==> src/rtl/sparse_pe_feeder_pkg.sv <==
// -----------------------------------------------------------------------------
// sparse_pe_feeder_pkg
// Shared types and constants for the sparse PE input-stream feeder.
//   - feed_state_t : read-sequencer FSM states
//   - beat_kind_t  : beat-type encoding carried down the output pipeline
//   - beat_tag_t   : per-read tag {kind, channel, last-of-run}
//   - field-offset helpers for the {value, row, col} memory element
// -----------------------------------------------------------------------------
package sparse_pe_feeder_pkg;

    localparam int WEIGHT_BEATS = 4;   // weight beats at the head of every channel
    localparam int LANES        = 4;   // activation lanes per beat
    localparam int CH_W         = 6;   // channel index width
    localparam int K_W          = $clog2(WEIGHT_BEATS);
    localparam int W_ADDR_W     = CH_W + K_W;  // weight address = {ch, k}
    localparam int PIXELS_W     = 16;

    typedef enum logic [1:0] {
        IDLE    = 2'd0,
        FETCH_W = 2'd1,
        FETCH_A = 2'd2,
        DRAIN   = 2'd3
    } feed_state_t;

    typedef enum logic {
        BEAT_ACT    = 1'b0,
        BEAT_WEIGHT = 1'b1
    } beat_kind_t;

    typedef struct packed {
        beat_kind_t      kind;
        logic [CH_W-1:0] ch;
        logic            last;   // final read of the whole run
    } beat_tag_t;

    // Memory element layout, MSB first: {value, row, col}.
    localparam int FIELD_COL_LSB = 0;

    function automatic int elem_w(input int wl, input int cl);
        return wl + 2 * cl;
    endfunction

    function automatic int row_lsb(input int cl);
        return cl;
    endfunction

    function automatic int val_lsb(input int cl);
        return 2 * cl;
    endfunction

endpackage

==> src/rtl/sparse_feed_addr_gen.sv <==
// -----------------------------------------------------------------------------
// sparse_feed_addr_gen
// Read sequencer: walks channels, issuing 4 weight reads then act_beats
// activation reads per channel, one read every cycle with no bubbles.
// Ports:
//   clk, irst_n            clock, async active-low reset
//   start                  one-cycle layer request (ignored unless IDLE)
//   num_channels/act_beats layer shape, latched on an accepted start
//   w_rd_en/w_rd_addr      weight memory read port (addr = ch*4+k)
//   a_rd_en/a_rd_addr      activation memory read port (addr = ch*act_beats+j)
//   tag                    {kind, ch, last} aligned with the read issued
//   pixels                 act_beats+4, held for the run
//   busy                   run in progress
//   empty_done             one-cycle pulse answering a zero-sized start
// -----------------------------------------------------------------------------
module sparse_feed_addr_gen
    import sparse_pe_feeder_pkg::*;
#(
    parameter int ACT_BEAT_W = 12,
    parameter int A_ADDR_W   = 18
) (
    input  logic                  clk,
    input  logic                  irst_n,
    input  logic                  start,
    input  logic [CH_W-1:0]       num_channels,
    input  logic [ACT_BEAT_W-1:0] act_beats,
    output logic                  w_rd_en,
    output logic [W_ADDR_W-1:0]   w_rd_addr,
    output logic                  a_rd_en,
    output logic [A_ADDR_W-1:0]   a_rd_addr,
    output beat_tag_t             tag,
    output logic [PIXELS_W-1:0]   pixels,
    output logic                  busy,
    output logic                  empty_done
);

    localparam logic [ACT_BEAT_W-1:0] J_ONE = ACT_BEAT_W'(1);

    feed_state_t           state;
    logic [CH_W-1:0]       ch_q;
    logic [K_W-1:0]        k_q;
    logic [ACT_BEAT_W-1:0] j_q;
    logic [A_ADDR_W-1:0]   base_q;   // running ch*act_beats, no multiplier
    logic [CH_W-1:0]       num_ch_q;
    logic [ACT_BEAT_W-1:0] beats_q;
    logic                  drain_q;

    logic last_ch;
    logic last_j;
    logic next_j_last;

    assign last_ch     = (ch_q == num_ch_q - CH_W'(1));
    assign last_j      = (j_q == beats_q - J_ONE);
    assign next_j_last = (j_q + J_ONE == beats_q - J_ONE);

    // NOTE: sequential state uses non-blocking assignments and an asynchronous
    // reset branch; every register is listed there so reset leaves no X.
    always_ff @(posedge clk or negedge irst_n) begin
        if (!irst_n) begin
            state      <= IDLE;
            ch_q       <= '0;
            k_q        <= '0;
            j_q        <= '0;
            base_q     <= '0;
            num_ch_q   <= '0;
            beats_q    <= '0;
            drain_q    <= 1'b0;
            w_rd_en    <= 1'b0;
            w_rd_addr  <= '0;
            a_rd_en    <= 1'b0;
            a_rd_addr  <= '0;
            tag        <= '0;
            pixels     <= '0;
            busy       <= 1'b0;
            empty_done <= 1'b0;
        end else begin
            empty_done <= 1'b0;
            case (state)
                IDLE: begin
                    if (start) begin
                        if (num_channels != '0 && act_beats != '0) begin
                            num_ch_q  <= num_channels;
                            beats_q   <= act_beats;
                            pixels    <= PIXELS_W'(act_beats) + PIXELS_W'(WEIGHT_BEATS);
                            busy      <= 1'b1;
                            ch_q      <= '0;
                            k_q       <= '0;
                            base_q    <= '0;
                            w_rd_en   <= 1'b1;
                            w_rd_addr <= '0;
                            tag       <= '{kind: BEAT_WEIGHT, ch: '0, last: 1'b0};
                            state     <= FETCH_W;
                        end else begin
                            // Nothing to stream: acknowledge immediately.
                            empty_done <= 1'b1;
                        end
                    end
                end

                FETCH_W: begin
                    if (k_q == K_W'(WEIGHT_BEATS - 1)) begin
                        w_rd_en   <= 1'b0;
                        a_rd_en   <= 1'b1;
                        a_rd_addr <= base_q;
                        j_q       <= '0;
                        tag       <= '{kind: BEAT_ACT, ch: ch_q,
                                       last: last_ch && (beats_q == J_ONE)};
                        state     <= FETCH_A;
                    end else begin
                        k_q       <= k_q + K_W'(1);
                        w_rd_addr <= {ch_q, k_q + K_W'(1)};
                    end
                end

                FETCH_A: begin
                    if (last_j) begin
                        a_rd_en <= 1'b0;
                        if (!last_ch) begin
                            // Next channel's weight read follows with no gap.
                            ch_q      <= ch_q + CH_W'(1);
                            base_q    <= base_q + A_ADDR_W'(beats_q);
                            k_q       <= '0;
                            w_rd_en   <= 1'b1;
                            w_rd_addr <= {ch_q + CH_W'(1), K_W'(0)};
                            tag       <= '{kind: BEAT_WEIGHT, ch: ch_q + CH_W'(1), last: 1'b0};
                            state     <= FETCH_W;
                        end else begin
                            tag     <= '0;
                            drain_q <= 1'b0;
                            state   <= DRAIN;
                        end
                    end else begin
                        j_q       <= j_q + J_ONE;
                        a_rd_addr <= a_rd_addr + A_ADDR_W'(1);
                        tag.last  <= last_ch && next_j_last;
                    end
                end

                DRAIN: begin
                    // Two cycles cover the read latency plus the output register,
                    // so busy drops together with the done pulse.
                    if (drain_q) begin
                        busy  <= 1'b0;
                        state <= IDLE;
                    end else begin
                        drain_q <= 1'b1;
                    end
                end

                default: state <= IDLE;
            endcase
        end
    end

endmodule

==> src/rtl/sparse_pe_feeder.sv <==
// -----------------------------------------------------------------------------
// sparse_pe_feeder
// Transmitter side of the PE input stream. Reads compressed weights and
// activations from two 1-cycle-latency memories and emits, per channel,
// 4 weight beats followed by act_beats 4-lane activation beats, contiguously.
// Ports:
//   clk, irst_n                 clock, async active-low reset
//   start, num_channels,
//   act_beats                   layer request and shape (sampled on start)
//   w_rd_en/addr/data           weight memory port, data = {value,row,col}
//   a_rd_en/addr/data           activation memory port, 4 lanes of {value,row,col}
//   in_valid, pixels,
//   in_channel                  PE stream control
//   weight, weight_rows/cols    weight beat payload (0 on activation beats)
//   data_in, data_in_rows/cols  activation beat payload (0 on weight beats)
//   busy, done                  run status; done pulses after the last beat
// -----------------------------------------------------------------------------
module sparse_pe_feeder
    import sparse_pe_feeder_pkg::*;
#(
    parameter int col_length = 5,
    parameter int wordlength = 16,
    parameter int ACT_BEAT_W = 12,
    parameter int A_ADDR_W   = 18
) (
    input  logic                                      clk,
    input  logic                                      irst_n,
    input  logic                                      start,
    input  logic [CH_W-1:0]                           num_channels,
    input  logic [ACT_BEAT_W-1:0]                     act_beats,
    output logic                                      w_rd_en,
    output logic [W_ADDR_W-1:0]                       w_rd_addr,
    input  logic [wordlength+2*col_length-1:0]        w_rd_data,
    output logic                                      a_rd_en,
    output logic [A_ADDR_W-1:0]                       a_rd_addr,
    input  logic [LANES*(wordlength+2*col_length)-1:0] a_rd_data,
    output logic                                      in_valid,
    output logic [PIXELS_W-1:0]                       pixels,
    output logic [CH_W-1:0]                           in_channel,
    output logic [wordlength-1:0]                     weight,
    output logic [col_length-1:0]                     weight_rows,
    output logic [col_length-1:0]                     weight_cols,
    output logic [LANES*wordlength-1:0]               data_in,
    output logic [LANES*col_length-1:0]               data_in_rows,
    output logic [LANES*col_length-1:0]               data_in_cols,
    output logic                                      busy,
    output logic                                      done
);

    localparam int ELEM_W  = elem_w(wordlength, col_length);
    localparam int VAL_LSB = val_lsb(col_length);
    localparam int ROW_LSB = row_lsb(col_length);
    localparam int COL_LSB = FIELD_COL_LSB;

    beat_tag_t tag;
    logic      empty_done;

    sparse_feed_addr_gen #(
        .ACT_BEAT_W (ACT_BEAT_W),
        .A_ADDR_W   (A_ADDR_W)
    ) u_addr_gen (
        .clk          (clk),
        .irst_n       (irst_n),
        .start        (start),
        .num_channels (num_channels),
        .act_beats    (act_beats),
        .w_rd_en      (w_rd_en),
        .w_rd_addr    (w_rd_addr),
        .a_rd_en      (a_rd_en),
        .a_rd_addr    (a_rd_addr),
        .tag          (tag),
        .pixels       (pixels),
        .busy         (busy),
        .empty_done   (empty_done)
    );

    // Stage 1 holds the tag while the memory returns data; stage 2 is the
    // output register loaded from that data.
    logic      s1_valid;
    beat_tag_t s1_tag;
    logic      out_last;
    logic      run_done;

    always_ff @(posedge clk or negedge irst_n) begin
        if (!irst_n) begin
            s1_valid     <= 1'b0;
            s1_tag       <= '0;
            in_valid     <= 1'b0;
            in_channel   <= '0;
            out_last     <= 1'b0;
            run_done     <= 1'b0;
            weight       <= '0;
            weight_rows  <= '0;
            weight_cols  <= '0;
            data_in      <= '0;
            data_in_rows <= '0;
            data_in_cols <= '0;
        end else begin
            s1_valid <= w_rd_en | a_rd_en;
            s1_tag   <= tag;

            in_valid   <= s1_valid;
            in_channel <= s1_valid ? s1_tag.ch : '0;
            out_last   <= s1_valid & s1_tag.last;
            run_done   <= out_last;

            // Payload of the other beat type, and idle cycles, read as zero.
            weight       <= '0;
            weight_rows  <= '0;
            weight_cols  <= '0;
            data_in      <= '0;
            data_in_rows <= '0;
            data_in_cols <= '0;

            if (s1_valid && s1_tag.kind == BEAT_WEIGHT) begin
                weight      <= w_rd_data[VAL_LSB +: wordlength];
                weight_rows <= w_rd_data[ROW_LSB +: col_length];
                weight_cols <= w_rd_data[COL_LSB +: col_length];
            end

            if (s1_valid && s1_tag.kind == BEAT_ACT) begin
                for (int i = 0; i < LANES; i++) begin
                    data_in[i*wordlength +: wordlength]      <= a_rd_data[i*ELEM_W + VAL_LSB +: wordlength];
                    data_in_rows[i*col_length +: col_length] <= a_rd_data[i*ELEM_W + ROW_LSB +: col_length];
                    data_in_cols[i*col_length +: col_length] <= a_rd_data[i*ELEM_W + COL_LSB +: col_length];
                end
            end
        end
    end

    assign done = run_done | empty_done;

endmodule

==> config.mk <==
export PLATFORM = ihp-sg13g2
export DESIGN_NAME = sparse_pe_feeder
export DESIGN_NICKNAME = d
export VERILOG_FILES = /design/src/rtl/sparse_pe_feeder_pkg.sv /design/src/rtl/sparse_feed_addr_gen.sv /design/src/rtl/sparse_pe_feeder.sv
export SDC_FILE = /design/constraint.sdc
export NUM_CORES = 1
export LEC_CHECK = 0
export BUFFER_PORTS_ARGS = -buffer_cell sg13g2_buf_2
export CORE_MARGIN = 20
export CORE_UTILIZATION = 53
export DETAILED_ROUTE_END_ITERATION = 10
export GPL_TIMING_DRIVEN = 0
export PLACE_DENSITY_LB_ADDON = 0.12
export SYNTH_ARGS = -nofsm -noshare
export SYNTH_HDL_FRONTEND = slang
export SYNTH_SLANG_ARGS = --single-unit
==> constraint.sdc <==
create_clock -name clk -period 2.2 [get_ports clk]
set_input_delay 0.22 -clock clk [delete_from_list [all_inputs] [get_ports clk]]
set_output_delay 0.22 -clock clk [all_outputs]
set_load 0.005 [all_outputs]
==> results of run 1 <==
==> routing by layer <==
metal | part of all wire | track usage
Metal3 | 0.42 | 0.170
Metal5 | 0 | 0
Metal4 | 0.035 | 0
Metal2 | 0.54 | 0.299
==> cell type report <==
class | count | area share
buffer | 106 | 0.0362
clock buffer | 41 | 0.0624
clock inverter | 1 | 0.000272
inverter | 35 | 0.00714
multi-input combinational | 750 | 0.279
sequential | 254 | 0.467
tie | 3 | 0.000816
timing repair buffer | 446 | 0.147
==> synth_stat cells (all sizes together), types with 19 or more instances <==
master,n,share of area
dfrbpq,254,0.59
inv,35,0.0091
nand2b,19,0.0082
nand2,97,0.034
o21ai,120,0.052
nor3,20,0.0093
mux2,29,0.025
nand3,41,0.018
nor2,59,0.021
a21oi,53,0.023
a22oi,22,0.011
buf,108,0.045
and2,146,0.063
xnor2,29,0.020
==> cells by family after synthesis <==
kind of cell              after synthesis
buffers and inverters                 143
xor gates and xnor gates               47
other                                   1
AOI/OAI and AO/OA                     222
muxes                                  29
DFF                                   254
and+or+nand+nor                       452
==> repair_timing <==
action | 4_1_cts | 5_1_grt
setup buffers | 9 | 10
setup endpoints to repair | 54 | 54
pin swaps | 10 | 11
gates resized for setup | 16 | 25
cloned | 0 | 0
==> per-stage QoR <==
step	util	power [mW]	setup TNS (ps)
finish	0.696	10.2	0
global route	0.696	10.4	-7.88
CTS	0.691	10.2	0
detailed placement	0.645	6.52	-6220
global placement	0.626	6.55	-322610
floorplan	-	6.27	0
==> critical path: stages (launching register included) <==
cell and delay (ps):
dfrbpq_1 170, buf_4 100, xor2_1 160, mux2_1 190
a221oi_1 180, or3_1 120, buf_4 120, nand4_1 200
o21ai_1 170, buf_4 150, buf_2 160, nor2_1 60
or4_1 200
==> power by group through the flow <==
stage	clock, mW	sequential [mW]	combinational [mW]
2_1_floorplan	0	6.22	0.0479
3_3_place_gp	0	6.26	0.284
3_5_place_dp	0	6.21	0.311
4_1_cts	3.73	6.17	0.314
5_1_grt	3.89	6.17	0.337
6_report	3.71	6.17	0.309
==> flip-flops by register name, summed over array words and instances (netlist names), 2 cells and up <==
name / cells
in_channel: 6
u_addr_gen.base_q: 18
weight: 16
u_addr_gen.ch_q: 6
weight_rows: 5
weight_cols: 5
u_addr_gen.num_ch_q: 6
u_addr_gen.j_q: 12
data_in_cols: 20
u_addr_gen.tag: 8
data_in_rows: 20
u_addr_gen.w_rd_addr: 8
u_addr_gen.a_rd_addr: 18
s1_tag: 8
u_addr_gen.beats_q: 12
u_addr_gen.state: 2
data_in: 64
u_addr_gen.pixels: 11
==> layout by cell type, fill, tap and decap left out, drive strengths merged, types with 8 or more instances in the layout <==
cell / netlist / final
o21ai: 120 / 120
nand3: 41 / 41
mux2: 29 / 29
nand4: 8 / 8
a21o: 14 / 14
xnor2: 29 / 29
nor2b: 11 / 11
a221oi: 13 / 13
and3: 12 / 12
xor2: 18 / 18
nor3: 20 / 20
nor2: 59 / 59
buf: 108 / 593
and2: 146 / 146
a22oi: 22 / 22
or3: 10 / 10
nand2: 97 / 97
nand2b: 19 / 19
inv: 35 / 36
dfrbpq: 254 / 254
or2: 8 / 8
a21oi: 53 / 53
==> worst min-delay path by stage <==
stage,end,slack (ps),startpoint,depth (start not counted)
after detailed placement,run_done$_DFF_PN0_,190,out_last$_DFF_PN0_,0
after floorplan,run_done$_DFF_PN0_,180,out_last$_DFF_PN0_,0
after CTS,weight[10]$_DFF_PN0_,50,w_rd_data[20],2
after global routing,data_in[38]$_DFF_PN0_,50,a_rd_data[68],2
after global placement,run_done$_DFF_PN0_,190,out_last$_DFF_PN0_,0
final,data_in[20]$_DFF_PN0_,80,a_rd_data[40],2
==> results.md, run 1 <==
* Outcome: finished, final reports clean
* Cell internal pwr at 8.73 mW
* Vias at approximately 10,000
* Post-Layout Cell Count at around 1,600
* Share of layout cells above drive strength 1 at 0.267
* Mux cell area share after synthesis at 0.0250
* Compound-Gate Fraction of Synth Area at 0.104
* Hold WS at 77.4 ps
* Max-fanout violation count at 0
* Dpl ws at -253 ps
* Routed WL per cell at roughly 31 um
* Max cap viols at 0
* Fin area at 0.0267 mm^2
* TritonCTS clock tree: done
* CTS Hold Buffers Added at 0
* Yosys reg bits at 254
* Final min period at 2100 ps
* Via/cell ratio at approximately 6.0
* First-pass GRT wire length at between 70,000 and 80,000 um
* P_sw at between 1 and 1.5 mW
* Clk sinks at between 200 and 300
* IO Pins at between 300 and 400
* RR Startpoint: u_addr_gen.ch_q[5]$_DFFE_PN0P_
* Die width at approximately 240 um
* Synth Instances at ~1,100
* H-Tree Depth at 3
* Crit path launch type: register
* Antenna violations before repair at 0
* DRT iter0 DRCs at 528
* Hold Fails Final Rpt at 0
* Die ar. at between 0.05 and 0.06 mm^2
* Metal2 wire length at approximately 28,000 um
* Routability cong. at around 0.64
* Metal4 WL at ~1800 um
* Crit path to: u_addr_gen.base_q[11]$_DFFE_PN0P_
* Rel. slew slack at 0.806
* Metal3 WL at approximately 22,000 um
* Nets at between 1,500 and 2,000
* Max FO, Critical Path at 8
* Clock root buffer: buf_8
* Sw Ratio at 0.144
* Multi-input logic area at 0.00744 mm^2
* Site Rows at between 50 and 60
* Final Max Slew Viols at 0
* Port buffer count at about 330
* Reg2reg path depth at 12
* # diodes at 0
* Combinational power share at 0.030
* Final WL at 51,200 um
* Dpl cells at between 1,500 and 2,000
* Clock buffer depth at 3
* TritonRoute pass-1 iters at 4
* Worst R2R Setup Slack at roughly 100 ps
* Worst EP required at 2370 ps
* Leak at about 940 nW
* XOR/XNOR Fraction of Synth Area at 0.0325
* Register area at 0.0124 mm^2
* Yosys Warn Count at 1
* VDD IR-drop max at about 13,000 uV
* Distinct cells, synth at 35
* Post-synthesis simple-gate area fraction at 0.192
* Drt drc at 0
* Post-synthesis sequential area ratio at 0.592
* Crit Reg-Reg Endpoint: u_addr_gen.base_q[11]$_DFFE_PN0P_
* Placed instance area at 0.0247 mm^2
* Initial Util at 0.548
* Hpwl dp at between 40,000 and 50,000 um
* CORE AREA at about 0.038 mm^2
* Final setup margin at 100 ps
* Critical path class: register to register
* Share of power burned in registers at 0.605
* Largest net degree at the start of global routing at 9
* Clock power share at 0.364
* Chip height at 239 um
* Tcrit/Tclk final at 0.955
* Gr usage total at 0.114
* Worst-Skew Late Latency at 290 ps
* Max Freq at ~480 MHz
* DRT antenna net count at 0
* Syn Area/Cell at 18.3 um^2
* Worst-margin pin slew at between 400 and 500 ps
* Gr ovfl total at 0
* Layout fillers at ~1,700
* Netlist Area Pre-Place at between 0.02 and 0.025 mm^2
* Setup violators final at 0
* Vias in the first global route at 9,673
* Hold WC Path Type: input pin to register
* Setup crit end kind: register
* Clk slew on worst S/H paths at around 30 ps
* Worst setup path start: u_addr_gen.ch_q[5]$_DFFE_PN0P_
* Max Clock Skew at ~12 ps
* CP Data Arrival Time at between 2000 and 2500 ps
* Main flop type after synthesis: dfrbpq_1
* Tap cell count at 0
* Area grow syn2layout at 26.9%
* Total CTS buffers at 41
* PwrDens at 382 mW/mm^2
* Largest family of logic cells by synthesized area: simple AND/OR/NAND/NOR gates
No activity file was read; power rests on OpenSTA's default activity.
==> inputs of run 2 (changes only) <==
--- a/config.mk
+++ b/config.mk
@@ -5,6 +5,7 @@
 export SDC_FILE = /design/constraint.sdc
 export NUM_CORES = 1
 export LEC_CHECK = 0
+export ABC_AREA = 1
 export BUFFER_PORTS_ARGS = -buffer_cell sg13g2_buf_2
 export CORE_MARGIN = 20
 export CORE_UTILIZATION = 53
==> constraint.sdc (replaced) <==
create_clock -name clk -period 2.24 [get_ports clk]
set_input_delay 0.224 -clock clk [delete_from_list [all_inputs] [get_ports clk]]
set_output_delay 0.224 -clock clk [all_outputs]
set_load 0.005 [all_outputs]
==> run 2 against run 1 <==
Combinational power rose to 15 times the previous value. Synthesized cell count fell by 3.0%. Sequential power rose by 41%. Die area fell by 4.4%. Clock skew fell by 5.3 ps. Count of clock-buffer cells in the layout did not move. Non-clock buffer count fell by 57. Cell count fell by 1.9%. Clock power fell by 2%.
==> results.md, run 2 <==
* Worst EP required at 2420 ps (+50 ps)
* Tcrit/Tclk final at 0.979 (+0.0249)
* Hpwl dp at 37,700 um (-8.4%)
* Routability cong. at 0.632 (-1.0%)
* Yosys Warn Count at 1 (unchanged)
* First-pass GRT wire length at 68,500 um (-8.1%)
* Max Clock Skew at 6.99 ps (-5.30 ps)
* RR Startpoint: u_addr_gen.beats_q[1]$_DFFE_PN0P_
* Top reg by flops: data_in
* Distinct cells, synth at 36 (+2.9%)
* Clock root buffer: buf_8
* Synth top area cells: dfrbpq_1, nor2b_1, nand2_1
* Max Freq at 456 MHz (-4.3%)
* Most frequent cells in the layout: buf_2, dfrbpq_1, nand2_1
* IO Pins at 334 (unchanged)
* Worst R2R Setup Slack at 50 ps (-50 ps)
* Clock buffer depth at 3 (unchanged)
* Die ar. at 0.0547 mm^2 (-4.4%)
* Clk slew on worst S/H paths at 30 ps (about the same)
* Max cap viols at 0 (unchanged)
* Critical path class: register to register
* Share of the synthesized area in the top cell type at 0.625 (+0.0326)
* Yosys reg bits at 254 (unchanged)
* Crit Reg-Reg Endpoint: u_addr_gen.drain_q$_DFFE_PN0P_
* Slowest cell delay on critical path at 200 ps (about the same)
* Via/cell ratio at 5.63 (-5.8%)
* DRT iter0 DRCs at 463 (-12%)
* Drt drc at 0 (unchanged)
* Max FO, Critical Path at 5 (-3)
* Setup violators final at 0 (unchanged)
* Largest register FFs at 64 (unchanged)
* Metal3 WL at 21,600 um (+0.13%)
* Netlist Area Pre-Place at 0.0199 mm^2 (-5.2%)
* Rel. slew slack at 0.892 (+0.0860)
* Top flop regs: data_in: 64 flops, data_in_cols: 20 flops, data_in_rows: 20 flops
* Initial Util at 0.545 (-0.00379)
* Finished Core Util at 0.698 (+0.00223)
* Synth Instances at 1,114 (-3.0%)
* Final WL at 47,300 um (-7.6%)
* Min-Delay Endpoint: data_in_rows[10]$_DFF_PN0_
* Post-Layout Cell Count at 1,605 (-1.9%)
* Reg2reg path depth at 22 (+10)
* Final Power at 16.9 mW (+66%)
* Fin area at 0.0255 mm^2 (-4.3%)
* Vias at 9,030 (-7.6%)
* Final min period at 2190 ps (+94.0 ps)
* Hold Fails Final Rpt at 0 (unchanged)
* Most used cell, CP: buf_1
* VDD IR-drop max at 19,000 uV (+49%)
* CORE AREA at 0.0366 mm^2 (-4.6%)
* Tap cell count at 0 (unchanged)
* Hold WS at 85.2 ps (+7.78 ps)
* TritonCTS clock tree: done
* Hold path start: a_rd_data[57]
* # diodes at 0 (unchanged)
* Most common cell after layout, fill and taps aside: buf_2
* Leak at 884 nW (-5.5%)
* Syn Area/Cell at 17.9 um^2 (-2.3%)
* Antenna violations before repair at 0 (unchanged)
* Vias in the first global route at 9,152 (-5.4%)
* Routed WL per cell at 29.5 um (-5.8%)
* Worst-margin pin slew at 271 ps (-216 ps)
* TritonRoute pass-1 iters at 4 (unchanged)
* Outcome: finished, final reports clean
* Worst-Skew Late Latency at 290 ps (about the same)
* Register area at 0.0125 mm^2 (about the same)
* Worst-path cell chain: nor2_2 -> nand3_1 -> buf_2 -> xnor2_1 -> xnor2_1 -> nand2_1 -> nor2_2 -> nand3b_1 -> nor2_2 -> buf_1 -> buf_1 -> buf_1 -> buf_1 -> buf_1 -> buf_1 -> buf_1 -> buf_1 -> buf_1 -> buf_1 -> nand4_1 -> a21oi_1 -> inv_1
* Hold WC Path Type: input pin to register
* Slowest-stage cell, CP: dfrbpq_2
* Port buffer count at 330 (+0.61%)
* Crit path launch type: register
* Metal4 WL at 1310 um (-27%)
* Area grow syn2layout at 28.2%
* PwrDens at 662 mW/mm^2 (+73%)
* Setup crit end kind: register
* Largest net degree at the start of global routing at 9 (unchanged)
* WHS Path Cells at 2 (unchanged)
* Die width at 234 um (-2.2%)
* Top-count cell post-synth: dfrbpq_1
* Total CTS buffers at 41 (unchanged)
* Dpl cells at 1,527 (-3.2%)
* Main flop type after synthesis: dfrbpq_1
* Max-fanout violation count at 0 (unchanged)
* Final Max Slew Viols at 0 (unchanged)
* Gr ovfl total at 0 (unchanged)
* Top post-synthesis cells by count: dfrbpq_1, nand2_1, nor2b_1
* Dominant cell type by area after synthesis: dfrbpq_1
* Clk sinks at 254 (unchanged)
* DRT antenna net count at 0 (unchanged)
* Multi-input logic area at 0.00645 mm^2 (-13%)
* Post-synthesis sequential area ratio at 0.625 (+0.0326)
* Placed instance area at 0.0235 mm^2 (-4.9%)
* CP Data Arrival Time at 2370 ps (+100 ps)
* Site Rows at 50 (-2.0%)
* Nets at 1,757 (-1.7%)
* Gr usage total at 0.110 (-0.00373)
* Metal2 wire length at 24,400 um (-12%)
* CTS Hold Buffers Added at 0 (unchanged)
* Chip height at 234 um (-2.2%)
* Share of layout cells above drive strength 1 at 0.272 (+0.00577)
* Layout fillers at 1,643 (-5.4%)
* H-Tree Depth at 3 (unchanged)
## run 2: power by group
group | internal, mW | total [mW] | switching (mW)
clock network | 2.37 | 3.64 | 1.27
registers | 8.27 | 8.73 | 0.460
logic | 1.95 | 4.52 | 2.58
## run 2: critical path: cells and delay by family, from the launching register on
family	cells	cell delay, ps
buf+inv	12	830
simple gates	7	680
xor+xnor	2	270
flops	1	200
compound gates	1	90
## run 2: cell families after synthesis
kind of cell,synth area share
and+or+nand+nor,0.205
DFF,0.625
buffers and inverters,0.0514
AOI/OAI and AO/OA,0.0772
xor gates and xnor gates,0.0343
muxes,0.00729
other,0.000364
## run 2: routing by layer
metal,GRT usage,share of wire,vias to the layer above
Metal1,-,-,4735
Metal3,0.179,0.46,187
Metal5,0,0.000021,-
Metal4,0.00144,0.028,2
Metal2,0.270,0.52,4106
## run 2: stage by stage
stage                     setup WS (ps)  TNS [ps]
after floorplan                     416         0
after global placement            -1280   -292410
after detailed placement           -368    -10230
after CTS                          1.80         0
after global routing              -86.4     -1140
final                              46.0         0
## run 2: layout make-up
| type | count | area share |
|---|---|---|
| tie cells | 3 | 0.000853 |
| inverters | 112 | 0.0247 |
| repair buffers | 447 | 0.152 |
| clock inverters | 1 | 0.000284 |
| clock buffers | 41 | 0.0652 |
| flip-flops and latches | 254 | 0.488 |
| multi-input cells | 699 | 0.253 |
| plain buffers | 48 | 0.0161 |
## run 2: repair_timing
item	CTS	global route
gates resized for setup	6	21
endpoints found under the setup margin	57	54
setup buffers	7	29
pin swaps	2	9
## run 2: worst max path at each step
stage                                                  from                             endpoint  slack [ps]  depth (start not counted)
after CTS                 u_addr_gen.beats_q[1]$_DFFE_PN0P_    u_addr_gen.base_q[10]$_DFFE_PN0P_           2                         16
final                     u_addr_gen.beats_q[1]$_DFFE_PN0P_       u_addr_gen.drain_q$_DFFE_PN0P_          50                         22
after detailed placement  u_addr_gen.beats_q[1]$_DFFE_PN0P_  u_addr_gen.w_rd_addr[3]$_DFFE_PN0P_        -370                         20
after floorplan           u_addr_gen.beats_q[1]$_DFFE_PN0P_  u_addr_gen.w_rd_addr[3]$_DFFE_PN0P_         420                         18
after global placement                               irst_n             weight_cols[2]$_DFF_PN0_       -1280                          1
after global routing      u_addr_gen.beats_q[1]$_DFFE_PN0P_       u_addr_gen.drain_q$_DFFE_PN0P_         -90                         22
